[src/rtl/ilv_pkg.sv]
// Shared constants, bank state type and golden write-address permutation for the
// WiMAX ping-pong bit interleaver.
package ilv_pkg;

  localparam int NCBPS_QPSK = 192;
  localparam int NCOL       = 16;

  typedef enum logic [1:0] {
    BANK_EMPTY,
    BANK_FILLING,
    BANK_FULL,
    BANK_DRAINING
  } bank_state_t;

  // First 802.16 permutation: row-wise write into a NCOL-column array
  function automatic int ilv_waddr(input int k);
    return (NCBPS_QPSK / NCOL) * (k % NCOL) + k / NCOL;
  endfunction

endpackage

[src/rtl/ilv_skid2.sv]
// Two-entry 1-bit fall-through skid: an empty buffer passes i_dat straight to o_dat,
// so data is visible the cycle it arrives; o_cnt exposes occupancy for read credit.
module ilv_skid2 (
  input  logic       clk,
  input  logic       rst,
  input  logic       i_vld,
  input  logic       i_dat,
  output logic       o_vld,
  output logic       o_dat,
  input  logic       i_rdy,
  output logic [1:0] o_cnt
);

  logic [1:0] r_cnt;
  logic [1:0] r_mem;
  logic       r_head;
  logic       w_has;
  logic       w_pop;
  logic       w_deq;
  logic       w_store;
  logic       w_tail;

  assign w_has   = (r_cnt != 2'd0);
  assign o_vld   = w_has | i_vld;
  assign o_dat   = w_has ? r_mem[r_head] : i_dat;
  assign w_pop   = o_vld & i_rdy;
  assign w_deq   = w_pop & w_has;
  // A bit arriving into an empty buffer that is popped at once never gets stored
  assign w_store = i_vld & ~(w_pop & ~w_has);
  assign w_tail  = r_head ^ r_cnt[0];
  assign o_cnt   = r_cnt;

  always_ff @(posedge clk or posedge rst) begin
    if (rst) begin
      r_cnt  <= 2'd0;
      r_mem  <= 2'b00;
      r_head <= 1'b0;
    end else begin
      if (w_store) r_mem[w_tail] <= i_dat;
      if (w_deq) r_head <= ~r_head;
      r_cnt <= r_cnt + {1'b0, w_store} - {1'b0, w_deq};
    end
  end

endmodule

[src/rtl/ilv_pingpong_ctrl.sv]
// Ping-pong interleaver bank scheduler: last write to out_valid is 2 cycles; in_ready drops while
// both banks are busy, reads stall on out_ready via the skid. ILV_STATS_EN adds blk_cnt/stall_cnt.
module ilv_pingpong_ctrl #(
  parameter int NCBPS  = ilv_pkg::NCBPS_QPSK,
  parameter int NCOL   = ilv_pkg::NCOL,
  parameter int ADDR_W = 8
) (
  input  logic              clk,
  input  logic              rst,
  input  logic              in_valid,
  input  logic              in_data,
  output logic              in_ready,
  output logic              mem_we,
  output logic              mem_wbank,
  output logic [ADDR_W-1:0] mem_waddr,
  output logic              mem_wdata,
  output logic              mem_re,
  output logic              mem_rbank,
  output logic [ADDR_W-1:0] mem_raddr,
  input  logic              mem_rdata,
  output logic              out_valid,
  output logic              out_data,
  input  logic              out_ready
`ifdef ILV_STATS_EN
  ,
  output logic [15:0]       blk_cnt,
  output logic [15:0]       stall_cnt
`endif
);

  import ilv_pkg::*;

  localparam int                CW       = $clog2(NCOL);
  localparam logic [ADDR_W-1:0] LAST_K   = ADDR_W'(NCBPS - 1);
  localparam logic [ADDR_W-1:0] ROW_STEP = ADDR_W'(NCBPS / NCOL);
  localparam logic [CW-1:0]     LAST_R   = CW'(NCOL - 1);

  bank_state_t       r_st [2];
  logic              r_run;
  logic              r_wbank;
  logic              r_rbank;
  logic              r_re_d;
  logic [ADDR_W-1:0] r_wk;
  logic [ADDR_W-1:0] r_wcol;
  logic [ADDR_W-1:0] r_waddr;
  logic [ADDR_W-1:0] r_rk;
  logic [CW-1:0]     r_wrow;

  bank_state_t       w_wbank_st;
  bank_state_t       w_rbank_st;
  logic              w_wr_open;
  logic              w_rd_avail;
  logic              w_we;
  logic              w_re;
  logic              w_wlast;
  logic              w_rlast;
  logic [1:0]        w_skid_cnt;

  assign w_wbank_st = r_st[r_wbank];
  assign w_rbank_st = r_st[r_rbank];

  assign w_wr_open = (w_wbank_st == BANK_EMPTY) || (w_wbank_st == BANK_FILLING);
  assign in_ready  = r_run & w_wr_open;
  assign w_we      = in_valid & in_ready;
  assign w_wlast   = (r_wk == LAST_K);

  assign mem_we    = w_we;
  assign mem_wbank = r_wbank;
  assign mem_waddr = r_waddr;
  assign mem_wdata = in_data;

  // Issue a read only if the skid can still hold its data after the read already in flight lands
  assign w_rd_avail = (w_rbank_st == BANK_FULL) || (w_rbank_st == BANK_DRAINING);
  assign w_re       = w_rd_avail & (({1'b0, w_skid_cnt} + {2'b00, r_re_d}) < 3'd2);
  assign w_rlast    = (r_rk == LAST_K);

  assign mem_re    = w_re;
  assign mem_rbank = r_rbank;
  assign mem_raddr = r_rk;

  always_ff @(posedge clk or posedge rst) begin
    if (rst) begin
      r_run   <= 1'b0;
      r_wbank <= 1'b0;
      r_wk    <= '0;
      r_wrow  <= '0;
      r_wcol  <= '0;
      r_waddr <= '0;
    end else begin
      r_run <= 1'b1;
      if (w_we) begin
        if (w_wlast) begin
          r_wbank <= ~r_wbank;
          r_wk    <= '0;
          r_wrow  <= '0;
          r_wcol  <= '0;
          r_waddr <= '0;
        end else begin
          r_wk <= r_wk + 1'b1;
          if (r_wrow == LAST_R) begin
            r_wrow  <= '0;
            r_wcol  <= r_wcol + 1'b1;
            r_waddr <= r_wcol + 1'b1;
          end else begin
            r_wrow  <= r_wrow + 1'b1;
            r_waddr <= r_waddr + ROW_STEP;
          end
        end
      end
    end
  end

  always_ff @(posedge clk or posedge rst) begin
    if (rst) begin
      r_rbank <= 1'b0;
      r_rk    <= '0;
      r_re_d  <= 1'b0;
    end else begin
      r_re_d <= w_re;
      if (w_re) begin
        if (w_rlast) begin
          r_rk    <= '0;
          r_rbank <= ~r_rbank;
        end else begin
          r_rk <= r_rk + 1'b1;
        end
      end
    end
  end

  // Writer only touches an EMPTY/FILLING bank, reader only a FULL/DRAINING one
  always_ff @(posedge clk or posedge rst) begin
    if (rst) begin
      r_st[0] <= BANK_EMPTY;
      r_st[1] <= BANK_EMPTY;
    end else begin
      if (w_we) r_st[r_wbank] <= w_wlast ? BANK_FULL : BANK_FILLING;
      if (w_re) r_st[r_rbank] <= w_rlast ? BANK_EMPTY : BANK_DRAINING;
    end
  end

  ilv_skid2 u_skid (
    .clk   (clk),
    .rst   (rst),
    .i_vld (r_re_d),
    .i_dat (mem_rdata),
    .o_vld (out_valid),
    .o_dat (out_data),
    .i_rdy (out_ready),
    .o_cnt (w_skid_cnt)
  );

`ifdef ILV_STATS_EN
  logic [15:0] r_blk_cnt;
  logic [15:0] r_stall_cnt;

  always_ff @(posedge clk or posedge rst) begin
    if (rst) begin
      r_blk_cnt   <= 16'd0;
      r_stall_cnt <= 16'd0;
    end else begin
      if (w_re & w_rlast) r_blk_cnt <= r_blk_cnt + 1'b1;
      if (out_valid & ~out_ready & (r_stall_cnt != 16'hFFFF)) r_stall_cnt <= r_stall_cnt + 1'b1;
    end
  end

  assign blk_cnt   = r_blk_cnt;
  assign stall_cnt = r_stall_cnt;
`else
  // Statistics counters are not built in this configuration.
`endif

endmodule

[config.mk]
export PLATFORM = asap7
export DESIGN_NAME = ilv_pingpong_ctrl
export DESIGN_NICKNAME = d
export VERILOG_FILES = /design/src/rtl/ilv_pkg.sv /design/src/rtl/ilv_skid2.sv /design/src/rtl/ilv_pingpong_ctrl.sv
export SDC_FILE = /design/constraint.sdc
export NUM_CORES = 1
export LEC_CHECK = 0
export ABC_CLOCK_PERIOD_IN_PS = 400
export BUFFER_PORTS_ARGS = -buffer_cell BUFx2_ASAP7_75t_R
export CAP_MARGIN = 25
export CORE_MARGIN = 3
export CORE_UTILIZATION = 65
export CORNER = BC
export CTS_BUF_LIST = BUFx8_ASAP7_75t_R
export DETAILED_ROUTE_END_ITERATION = 12
export PLACE_DENSITY = 0.88
export SLEW_MARGIN = 20
export SYNTH_ARGS = -nofsm -noshare
export SYNTH_HDL_FRONTEND = slang
export SYNTH_SLANG_ARGS = --single-unit
[constraint.sdc]
# times in ps, capacitances in fF
create_clock -name clk -period 400 [get_ports clk]
set_input_delay 80 -clock clk [delete_from_list [all_inputs] [get_ports clk]]
set_output_delay 80 -clock clk [all_outputs]
set_load 1 [all_outputs]
### Yosys cells after proc, flatten, opt, wreduce, memory -nomap -nowiden

Cells that the tools add are included.

| word-level totals | value |
|---|---|
| input port bits | 6 |
| register bits after elaboration | 49 |

| operators by class | value |
|---|---|
| mux-type cells | 30 |
| magnitude comparators | 8 |
| equal/unequal tests | 6 |
| reductions and logical operators | 11 |
| bitwise operators | 16 |
| $add $sub $neg | 8 |

Operator list:

| operator | number |
|---|---|
| two-way mux 8 bit | 6 |
| adder 8 x 1 -> 8 bit, second input constant | 3 |
| two-way mux 2 bit | 10 |
| == test 8 bit, second input constant | 2 |
| two-way mux 4 bit | 4 |
| adder 8 x 4 -> 8 bit, second input constant | 1 |
| bitwise mux 4 bit | 2 |
| bitwise AND 1 bit | 7 |
| AND reduction 2 bit | 3 |
| inverter 1 bit | 5 |
| adder 4 x 1 -> 4 bit, second input constant | 1 |
| demux 2 bit (select 1 bit) | 2 |
| == test 2 bit, second input constant | 2 |
| == test 4 bit, second input constant | 1 |
| greater-or-equal comparator 2 bit, second input constant | 2 |
| < comparator 1 x 2 -> 1 bit, second input constant | 2 |
| < comparator 2 x 1 -> 1 bit, second input constant | 2 |
| two-way mux 1 bit | 4 |
| inverter 1 -> 2 bit | 2 |
| nonzero test 2 bit | 2 |
| adder 2 x 1 -> 3 bit | 1 |
| logical AND 1 bit | 3 |
| < comparator 3 x 2 -> 1 bit, second input constant | 1 |
| adder 2 x 1 -> 2 bit | 1 |
| other kinds (9) | 10 |

### Depth between registers and ports, before layout

Gate-level depths: netlist of run 1.

| depth | value |
|---|---|
| word-level depth | 11 |
| gate-level depth with buffers | 7 |
| gate-level depth less buffers | 6 |

### Cells and area by module

From an unflattened synthesis of run 1, not the netlist that was laid out.

| second synthesis, totals | value |
|---|---|
| cell total of the unflattened synthesis | 246 |
| area total of the unflattened synthesis | 37.194 um2 |

By module, submodules not included:

| module | cells each | instances | area an instance (um2) |
|---|---|---|---|
| ilv_pingpong_ctrl | 206 | 1 | 31.872 |
| ilv_skid2 | 40 | 1 | 5.322 |

### Worst setup path after synthesis of run 1

OpenSTA, ideal clock, no wires.

| timing | value |
|---|---|
| path type | input to output |
| from | input port in_valid |
| to | output port mem_we |
| slack | 184.6 ps |
| path buffers | 0 |
| stages on the path | 3 |
| data arrival time | 135.4 ps |
| cell sequence | AND2x2 -> NAND2x1 -> INVx1 |

| between the ends | value |
|---|---|
| cells in the longest elaborated chain, start to end | 1 |

Ends and longest elaborated chain:

| what | line | text |
|---|---|---|
| start, declared | ilv_pingpong_ctrl.sv:10 | `input logic in_valid,` |
| bitwise AND 1 bit | ilv_pingpong_ctrl.sv:64 | `assign w_we = in_valid & in_ready;` |
| end, declared | ilv_pingpong_ctrl.sv:13 | `output logic mem_we,` |

Every way passes these cells.

### Worst setup path after layout of run 1

| timing | value |
|---|---|
| from | register r_st[3] (netlist bit) |
| to | output port mem_we |

| between the ends | value |
|---|---|
| cells in the longest elaborated chain, start to end | 7 |
| elaborated cells between the ends (all ways) | 8 |
| those cells by class | 1 x eq/ne; 3 x mux; 2 x bitwise; 2 x reduce/logical |

Ends and longest elaborated chain:

| what | line | text |
|---|---|---|
| start, declared | ilv_pingpong_ctrl.sv:38 | `bank_state_t r_st [2];` |
| start signal, assigned by index | ilv_pingpong_ctrl.sv:137 | `if (w_we) r_st[r_wbank] <= w_wlast ? BANK_FULL : BANK_FILLING;` |
| start signal, assigned by index | ilv_pingpong_ctrl.sv:138 | `if (w_re) r_st[r_rbank] <= w_rlast ? BANK_EMPTY : BANK_DRAINING;` |
| two-way mux 2 bit (implied by the code) * (3 in a row) | ilv_pingpong_ctrl.sv:59 | `assign w_wbank_st = r_st[r_wbank];` |
| == test 2 x 1 -> 1 bit / zero test 2 bit (equally long branches) | ilv_pingpong_ctrl.sv:62 | `assign w_wr_open = (w_wbank_st == BANK_EMPTY) \|\| (w_wbank_st == BANK_FILLING);` |
| logical OR 1 bit * | ilv_pingpong_ctrl.sv:62 |  |
| bitwise AND 1 bit * | ilv_pingpong_ctrl.sv:63 | `assign in_ready = r_run & w_wr_open;` |
| bitwise AND 1 bit * | ilv_pingpong_ctrl.sv:64 |  |

Every way passes the cells marked *; elsewhere a longest branch is shown, timed or not. The select of a mux whose other input is x is not followed.

==> results.cfg, run 1 <==
[outcome]
status = finished clean

[yosys]
synth-compound-area-share_pct = 14.4
synth_area_leaders = DFFASRHQNx1 (49%), XNOR2x2 (5.7%), INVx1 (4.4%)
synth_ff_type = DFFASRHQNx1
yosysTopAreaCell = DFFASRHQNx1
synth_fa_ha_area_share_pct = 0
synthDistinctLibCells = 28
synth_comb_area_leader = simple AND/OR/NAND/NOR gates
synth-xor-area-share_pct = 8.80
yosysSeqAreaShare_pct = 48.9
synth_cells = 246
synth_top_area_share_pct = 48.9
yosys.area_share.simple_pct = 22.4
synth_seq_cells = 47
synth_warnings = 1
synth_area_um2 = 36.5
synthArstFlopShare_pct = 100
synth_area_per_cell_um2 = 0.148

[power_and_ir_drop]
leakage_uw = 0.0237
pwr_density_cell_nw_per_um2 = 12300
power_frac_comb_pct = 34.5
netSwitchingFraction_pct = 32.0
ir_worst_vdd_mv = 4.12
clkPwrFrac_pct = 25.5
p_int_uw = 360
power_frac_seq_pct = 40.0
p_sw_uw = 170

[route]
num_vias = 2474
remaining_drc_errors = 0
wl_m3_um = 361
drtIter0Drc = 58
dr_wl_m4_um = 55
via_per_inst = 6.58
wl_per_cell_um = 1.76
ant_nets = 0
drt_wl_total_um = 660
m2_length_um = 221
dr.pass1.iters = 4
top_layer = M5

[clocking]
cts-htree-levels = 2
cts_hold_buf = 0
cts_resized = 0
cts.sinks = 47
postCtsSetupRepairBufs = 0
clk_path_buf_depth = 2
path_clk_slew_ps = 13
cts_tree = done
numCtsBuffers = 5
cts_root_buf = BUFx8
clk_latency_ps = 37

[setup_path]
cp_max_fo = 9
worst-setup-path-type = flip-flop to output pin
cp-end-kind = output pin
cp_cell_sequence = AND2x2 > AO21x1 > NAND2x1 > INVx1 > BUFx2
start_kind = flip-flop
cp_slowest_cell = DFFASRHQNx1
required_ps = 320
arrival_ps = 205
slowest_delay_ps = 48

[timing]
fin_crit_sh_pct = 71.2
rsz0062_at_grt = no
setup_slack_ps = 115
slew_viol_final = 0
tns_ps = 0
min_period_ps = 285
fmax_ghz = 3.51
tightestPinTransition_ps = 172
hold_viol_final = 0
maxSlewHeadroom_pct = 46.4
setup_violations = 0
fin_worst_skew_ps = 2.18

[floorplanning]
die_w_um = 13.5
core_um2 = 52.3
io_pins = 30
num_rows = 26
die_y_um = 13.5
initial_core_util_pct = 69.7
dieArea_um2 = 182

[placement]
portBuffers = 27
gp_congestion = 0.548
dp_cells = 368
post-place-ws_ps = 145
hpwl_um = 503
placed_area_um2 = 41.7

[global_routing]
grt_use_total_pct = 4.46
grt_overflow = 0
grt_max_degree = 30
grt_pass1_vias = 2273
grt_first_pass_wirelength_um = 1060

[final_layout]
instances_no_fill = 376
final_nets = 329
fin_util_pct = 82.2
drive_above_1_share_pct = 26.5
syn2layout_area_growth_pct = 17.9
diodes = 0
fin_area_um2 = 43.0

[min_path]
hold_path_class = flip-flop to flip-flop

[job]
drv_cap = 0
## sequential cells by signal, summed over array words and instances, names as in the netlist
signal,flops
r_re_d,1
r_wcol,8
u_skid.o_cnt,2
mem_raddr,8
r_run,1
mem_rbank,1
u_skid.r_mem,2
mem_waddr,8
r_st,2
r_wk,8
u_skid.r_head,1
r_wrow,4
mem_wbank,1
## metal layers
metal / global-route usage (%) / vias to the layer above
M1: - / 930
M2: 9.08 / 1359
M3: 9.66 / 150
M4: 1.44 / 35
M5: 1.33 / 0
M6: 0 / 0
M7: 0 / -
## path summary, 6_finish.rpt
path                                          start                          end  slack, ps  depth (start not counted)
max reg2reg                     r_wk[1]$_DFFE_PP0P_     mem_waddr[6]$_DFFE_PP0P_        180                          5
min reg2reg                mem_waddr[0]$_DFFE_PP0P_     mem_waddr[0]$_DFFE_PP0P_         39                          1
max                               r_st[3]$_DFF_PP0_                       mem_we        115                          5
max in group asynchronous                       rst          r_wk[4]$_DFFE_PP0P_        234                          3
min                        mem_waddr[0]$_DFFE_PP0P_     mem_waddr[0]$_DFFE_PP0P_         39                          1
min in group asynchronous                       rst  u_skid.r_mem[0]$_DFFE_PP0P_         85                          2
## critical path, delay by kind of cell, from the launching register on
family,cells,cell delay [ps]
AOI/OAI and AO/OA,1,27
buffers and inverters,2,37
and+or+nand+nor,2,56
DFF,1,48
## synthesized netlist by cell type (2+ instances only)
library cell	number
NOR2x1	10
AOI21x1	6
AND3x1	13
OR2x2	5
OAI21x1	9
XOR2x2	7
BUFx2	5
AO21x1	16
INVx1	37
OA211x2	3
OR4x1	9
DFFASRHQNx1	47
OA21x2	8
AO221x1	2
XNOR2x2	13
OR3x1	14
NAND2x1	12
AO32x1	2
AND2x2	13
AND4x1	7
## final cells by class
type	count	area (µm²)
multi-input cells	156	16.6
tie cells	48	2.10
clock buffers	7	1.22
inverters	37	1.62
well taps	52	1.52
repair buffers	28	2.06
clock inverters	1	0.0437
fillers	252	9.32
flip-flops and latches	47	17.8
## power groups by stage
stage	logic (µW)	clock network, µW	registers (µW)
floorplan	164	0	202
global placement	181	0	214
detailed placement	184	0	215
CTS	185	136	212
global route	193	141	214
finish	183	135	212
## cells in the final DEF (no fill, tap or decap), drive strengths merged
| master | instances |
|---|---|
| BUF | 35 |
| XNOR2 | 13 |
| OAI21 | 9 |
| OA21 | 8 |
| AO211 | 1 |
| NOR2 | 10 |
| XOR2 | 7 |
| DFFASRHQN | 47 |
| AOI21 | 6 |
| AO21 | 16 |
| INV | 38 |
| AND2 | 13 |
| NAND3 | 1 |
| OR2 | 5 |
| OA211 | 3 |
| NAND2 | 12 |
| AND3 | 13 |
| OR3 | 14 |
| AND4 | 8 |
| AO221 | 2 |
| OR5 | 1 |
| AOI211 | 1 |
| AND5 | 1 |
| NOR3 | 1 |
| TIEHI | 48 |
| AO32 | 2 |
| OR4 | 9 |
## stage by stage
stage / total power, µW / hold WS, ps
global placement: 395 / 38.3
global route: 547 / 39.9
CTS: 533 / 39.7
floorplan: 367 / 37.0
finish: 530 / 39.0
detailed placement: 399 / 39.4
## kinds of logic (layout without fill, tap and decap cells)
| logic type | Yosys count | after routing |
|---|---|---|
| buffers and inverters | 42 | 73 |
| xor gates and xnor gates | 20 | 20 |
| AOI/OAI and AO/OA | 48 | 48 |
| other | 1 | 48 |
| and+or+nand+nor | 88 | 88 |
| DFF | 47 | 47 |
(Power assumes the default switching activity.)
==> inputs of run 2 (changes only) <==
- ABC_AREA: not set -> 1
- ABC_CLOCK_PERIOD_IN_PS: 400 -> 250
- CORE_UTILIZATION: 65 -> 55
- PLACE_DENSITY: 0.88 -> 0.79
- clock period: 400 -> 250 ps (I/O delays scaled with it)
==> results.cfg, run 2 <==
[job]
drv_cap = 0

[power_and_ir_drop]
clkPwrFrac_pct = 24.0
p_sw_uw = 287
pwr_density_cell_nw_per_um2 = 17200
ir_worst_vdd_mv = 3.94
power_frac_comb_pct = 38.4
leakage_uw = 0.0267
power_frac_seq_pct = 37.6
p_int_uw = 548
netSwitchingFraction_pct = 34.4

[route]
via_per_inst = 5.97
drtIter0Drc = 74
wl_per_cell_um = 1.57
dr.pass1.iters = 4
drt_wl_total_um = 689
num_vias = 2626
ant_nets = 0
remaining_drc_errors = 0

[final_layout]
syn2layout_area_growth_pct = 15.7
fin_area_um2 = 48.6
drive_above_1_share_pct = 24.3
final_common_cell = TIEHIx1
multi_input_area_um2 = 21.2
diodes = 0
instances_no_fill = 440
fill_cells = 404
regArea_um2 = 17.8
layout_common_cells = TIEHIx1 (48), NAND2x1 (47), DFFASRHQNx1 (47)
final_nets = 384

[timing]
fin_crit_sh_pct = 93.8
min_period_ps = 235
tns_ps = 0
fin_worst_skew_ps = 3.16
slew_viol_final = 0
fmax_ghz = 4.26
setup_violations = 0
tightestPinTransition_ps = 113
hold_viol_final = 0
rsz0062_at_grt = no
maxSlewHeadroom_pct = 64.7

[clocking]
cts_root_buf = BUFx8
cts.sinks = 47
path_clk_slew_ps = 13
cts_resized = 0
cts-htree-levels = 2
clk_path_buf_depth = 2
cts_tree = done
postCtsSetupRepairBufs = 0
cts_hold_buf = 0
numCtsBuffers = 5
clk_latency_ps = 38

[setup_path]
required_ps = 200
rr_endpoint = r_wrow[2]$_DFFE_PP0P_
start_kind = flip-flop
r2r-start = mem_wbank$_DFFE_PP0P_
crit_end = mem_we
arrival_ps = 185
cp_max_fo = 5
reg2reg_depth = 6
r2r_slack_ps = 47
cp-end-kind = output pin
worst-setup-path-type = flip-flop to output pin
critPathLaunch = mem_wbank$_DFFE_PP0P_

[placement]
dp_cells = 433
gp_congestion = 0.536
hpwl_um = 551
portBuffers = 27
placed_area_um2 = 47.5

[yosys]
synth_warnings = 1
synth_top_area_share_pct = 42.5
synth_common_cells = DFFASRHQNx1 (47), NAND2x1 (47), INVx1 (43)
synth_area_leaders = DFFASRHQNx1 (42%), NAND2x1 (9.8%), OAI21x1 (8.3%)
yosysSeqAreaShare_pct = 42.5
synth_ff_type = DFFASRHQNx1
synth_area_per_cell_um2 = 0.140
synthArstFlopShare_pct = 100
synth_cells = 299
yosysTopAreaCell = DFFASRHQNx1
synthDistinctLibCells = 28
synth_seq_cells = 47
synth_area_um2 = 42.0

[global_routing]
gr-max-usage-layer = M2
gr-usage-m3_pct = 8.01
grt_pass1_vias = 2444
grt_use_total_pct = 4.03
grt_overflow = 0
grt.m2_usage_pct = 8.23
grt_first_pass_wirelength_um = 1150
use_m4_pct = 2.28
grt_max_degree = 48

[min_path]
hold_path_class = input port to flip-flop

[floorplanning]
dieArea_um2 = 217
core_um2 = 72.8
die_w_um = 14.7
initial_core_util_pct = 57.7
num_rows = 31
io_pins = 30
die_y_um = 14.7

[outcome]
status = finished clean
[run 2: cell types whose count changed after synthesis, moves of 7 or more]
cell	delta
OAI21x1	+21
NOR2x1	+21
XNOR2x2	-9
OR3x1	-13
AND3x1	-11
NAND2x1	+35
OR4x1	-9
NOR2x2	+7
[run 2: cells by family after synthesis]
group | synth area share (%)
AOI/OAI and AO/OA | 17.6
xor gates and xnor gates | 6.50
buffers and inverters | 6.95
DFF | 42.5
other | 0.104
and+or+nand+nor | 26.4
[run 2: power by group through the flow]
stage               combinational, µW  clock (µW)  sequential, µW
detailed placement                324           0             320
floorplan                         269           0             316
CTS                               325         204             315
global route                      340         211             318
finish                            321         200             314
global placement                  321           0             320
[run 2: through the flow]
stage / total power [µW] / worst slack (ps) / hold WS (ps) / utilization [%]
after floorplan: 585 / 64.3 / 37.0 / -
after global placement: 641 / 52.4 / 38.2 / 65.2
after detailed placement: 644 / 48.9 / 38.1 / 65.2
after CTS: 844 / 15.5 / 27.3 / 66.7
after global routing: 869 / 9.11 / 27.3 / 66.7
final: 835 / 15.5 / 27.3 / 66.7
[run 2: how the worst min path moves through the flow]
stage / startpoint / to / slack [ps] / cells after the start
2_1_floorplan: mem_waddr[1]$_DFFE_PP0P_ / mem_waddr[1]$_DFFE_PP0P_ / 37 / 1
3_3_place_gp: mem_waddr[1]$_DFFE_PP0P_ / mem_waddr[1]$_DFFE_PP0P_ / 38 / 1
3_5_place_dp: mem_waddr[1]$_DFFE_PP0P_ / mem_waddr[1]$_DFFE_PP0P_ / 38 / 1
4_1_cts: mem_rdata / u_skid.r_mem[0]$_DFFE_PP0P_ / 27 / 2
5_1_grt: mem_rdata / u_skid.r_mem[0]$_DFFE_PP0P_ / 27 / 2
6_report: mem_rdata / u_skid.r_mem[0]$_DFFE_PP0P_ / 27 / 2
[run 2: layout make-up]
| cell class | count | share of cell area (%) |
|---|---|---|
| clock buffers | 6 | 2.16 |
| clock inverters | 1 | 0.120 |
| tie cells | 48 | 4.32 |
| multi-input cells | 197 | 43.6 |
| repair buffers | 31 | 4.77 |
| well taps | 62 | 3.72 |
| flip-flops and latches | 47 | 36.7 |
| inverters | 48 | 4.59 |
[run 2: routing by layer]
| layer | vias up | wire, µm |
|---|---|---|
| M4 | 26 | 76 |
| M6 | 0 | 0 |
| M3 | 101 | 342 |
| M5 | 0 | 19 |
| M7 | - | 0 |
| M2 | 1464 | 251 |
| M1 | 1035 | - |
[run 2: critical path, stage by stage, from the launching register on]
cell and delay [ps]:
DFFASRHQNx1 54, INVx3 13, NAND2x1 16, AND4x1 41, BUFx2 21
==> inputs of run 3 (changes only) <==
- ABC_CLOCK_PERIOD_IN_PS: 250 -> 215
- clock period: 250 -> 215 ps (I/O delays scaled with it)
==> results.cfg, run 3 (synthesis results as in run 2) <==
[route]
ant_nets = 0
num_vias = 2554
drtIter0Drc = 52
wl_per_cell_um = 1.53
remaining_drc_errors = 0
drt_wl_total_um = 683
via_per_inst = 5.73
dr.pass1.iters = 2

[timing]
hold_viol_final = 0
rsz0062_at_grt = no
slew_viol_final = 0
hold_ws_ps = 20.7
fmax_ghz = 4.80
maxSlewHeadroom_pct = 70.3
tns_ps = 0
fin_worst_skew_ps = 2.60
tightestPinTransition_ps = 95.1
setup_violations = 0
min_period_ps = 209
fin_crit_sh_pct = 97.0

[power_and_ir_drop]
ir_worst_vdd_mv = 6.39
leakage_uw = 0.0273
pwr_density_cell_nw_per_um2 = 20200

[final_layout]
final_nets = 389
multi_input_area_um2 = 21.2
layout_common_cells = TIEHIx1 (48), NAND2x1 (47), DFFASRHQNx1 (47)
fill_cells = 408
instances_no_fill = 446
syn2layout_area_growth_pct = 17.1
diodes = 0
fin_area_um2 = 49.1
regArea_um2 = 17.8
drive_above_1_share_pct = 25.8
final_common_cell = TIEHIx1

[floorplanning]
die_w_um = 14.7
initial_core_util_pct = 57.7
die_y_um = 14.7
dieArea_um2 = 217
io_pins = 30
core_um2 = 72.8
num_rows = 31

[clocking]
cts_tree = done
clk_latency_ps = 38
numCtsBuffers = 5
path_clk_slew_ps = 14
cts_root_buf = BUFx8
cts_hold_buf = 0
clk_path_buf_depth = 2
cts.sinks = 47
cts-htree-levels = 2

[global_routing]
grt_pass1_vias = 2532
grt_overflow = 0
grt_max_degree = 27
grt_use_total_pct = 3.99
grt_first_pass_wirelength_um = 1140

[setup_path]
cp-end-kind = output pin
required_ps = 172
r2r_slack_ps = 11
cp_max_fo = 5
arrival_ps = 166
reg2reg_depth = 6
critPathLaunch = mem_wbank$_DFFE_PP0P_
start_kind = flip-flop
rr_endpoint = r_wcol[3]$_DFFE_PP0P_
crit_end = mem_we
r2r-start = mem_wbank$_DFFE_PP0P_
worst-setup-path-type = flip-flop to output pin

[outcome]
status = finished clean

[placement]
gp_congestion = 0.543
portBuffers = 27
placed_area_um2 = 47.7
hpwl_um = 553
dp_cells = 435

[min_path]
min_path_cells = 2
hold_path_class = input port to flip-flop

[job]
drv_cap = 0
-- run 3: metal layers --
layer  track usage [%]  routed length [µm]
M2                8.33                 266
M3                7.92                 329
M4                2.04                  65
M5                1.14                  20
M6                   0                   0
M7                   0                   0
-- run 3: final cells by class --
| class | count | share of cell area (%) |
|---|---|---|
| sequential | 47 | 36.3 |
| clock buffer | 6 | 2.14 |
| multi-input combinational | 197 | 43.1 |
| clock inverter | 2 | 0.267 |
| tap | 62 | 3.68 |
| inverter | 48 | 4.54 |
| tie | 48 | 4.27 |
| timing repair buffer | 36 | 5.73 |
-- run 3: critical path, stage by stage, from the launching register on --
cell,delay [ps]
DFFASRHQNx1,53
INVx3,13
NAND2x1,16
AND4x2,30
BUFx2,15
-- run 3: timing repair --
action | CTS | global route
resized for setup | 1 | 0
setup buffers | 3 | 0
endpoints found under the setup margin | 3 | 0
-- run 3: how the worst min path moves through the flow --
stage	start	end	slack, ps
3_5_place_dp	mem_waddr[1]$_DFFE_PP0P_	mem_waddr[1]$_DFFE_PP0P_	39
4_1_cts	mem_rdata	u_skid.r_mem[0]$_DFFE_PP0P_	21
3_3_place_gp	mem_waddr[1]$_DFFE_PP0P_	mem_waddr[1]$_DFFE_PP0P_	38
5_1_grt	mem_rdata	u_skid.r_mem[0]$_DFFE_PP0P_	20
2_1_floorplan	mem_waddr[1]$_DFFE_PP0P_	mem_waddr[1]$_DFFE_PP0P_	37
6_report	mem_rdata	u_skid.r_mem[0]$_DFFE_PP0P_	21
-- run 3: where the power goes --
part,switching (µW),total [µW],internal (µW)
Clock,109,239,130
Combinational,192,390,198
Sequential,41.1,362,321
-- run 3: through the flow --
| stage | util (%) | total power [µW] | worst slack [ps] |
|---|---|---|---|
| floorplan | - | 680 | 29.3 |
| global placement | 65.5 | 745 | 17.5 |
| detailed placement | 65.5 | 751 | 12.0 |
| CTS | 67.5 | 1000 | 5.68 |
| global route | 67.5 | 1030 | 1.70 |
| finish | 67.5 | 991 | 6.45 |
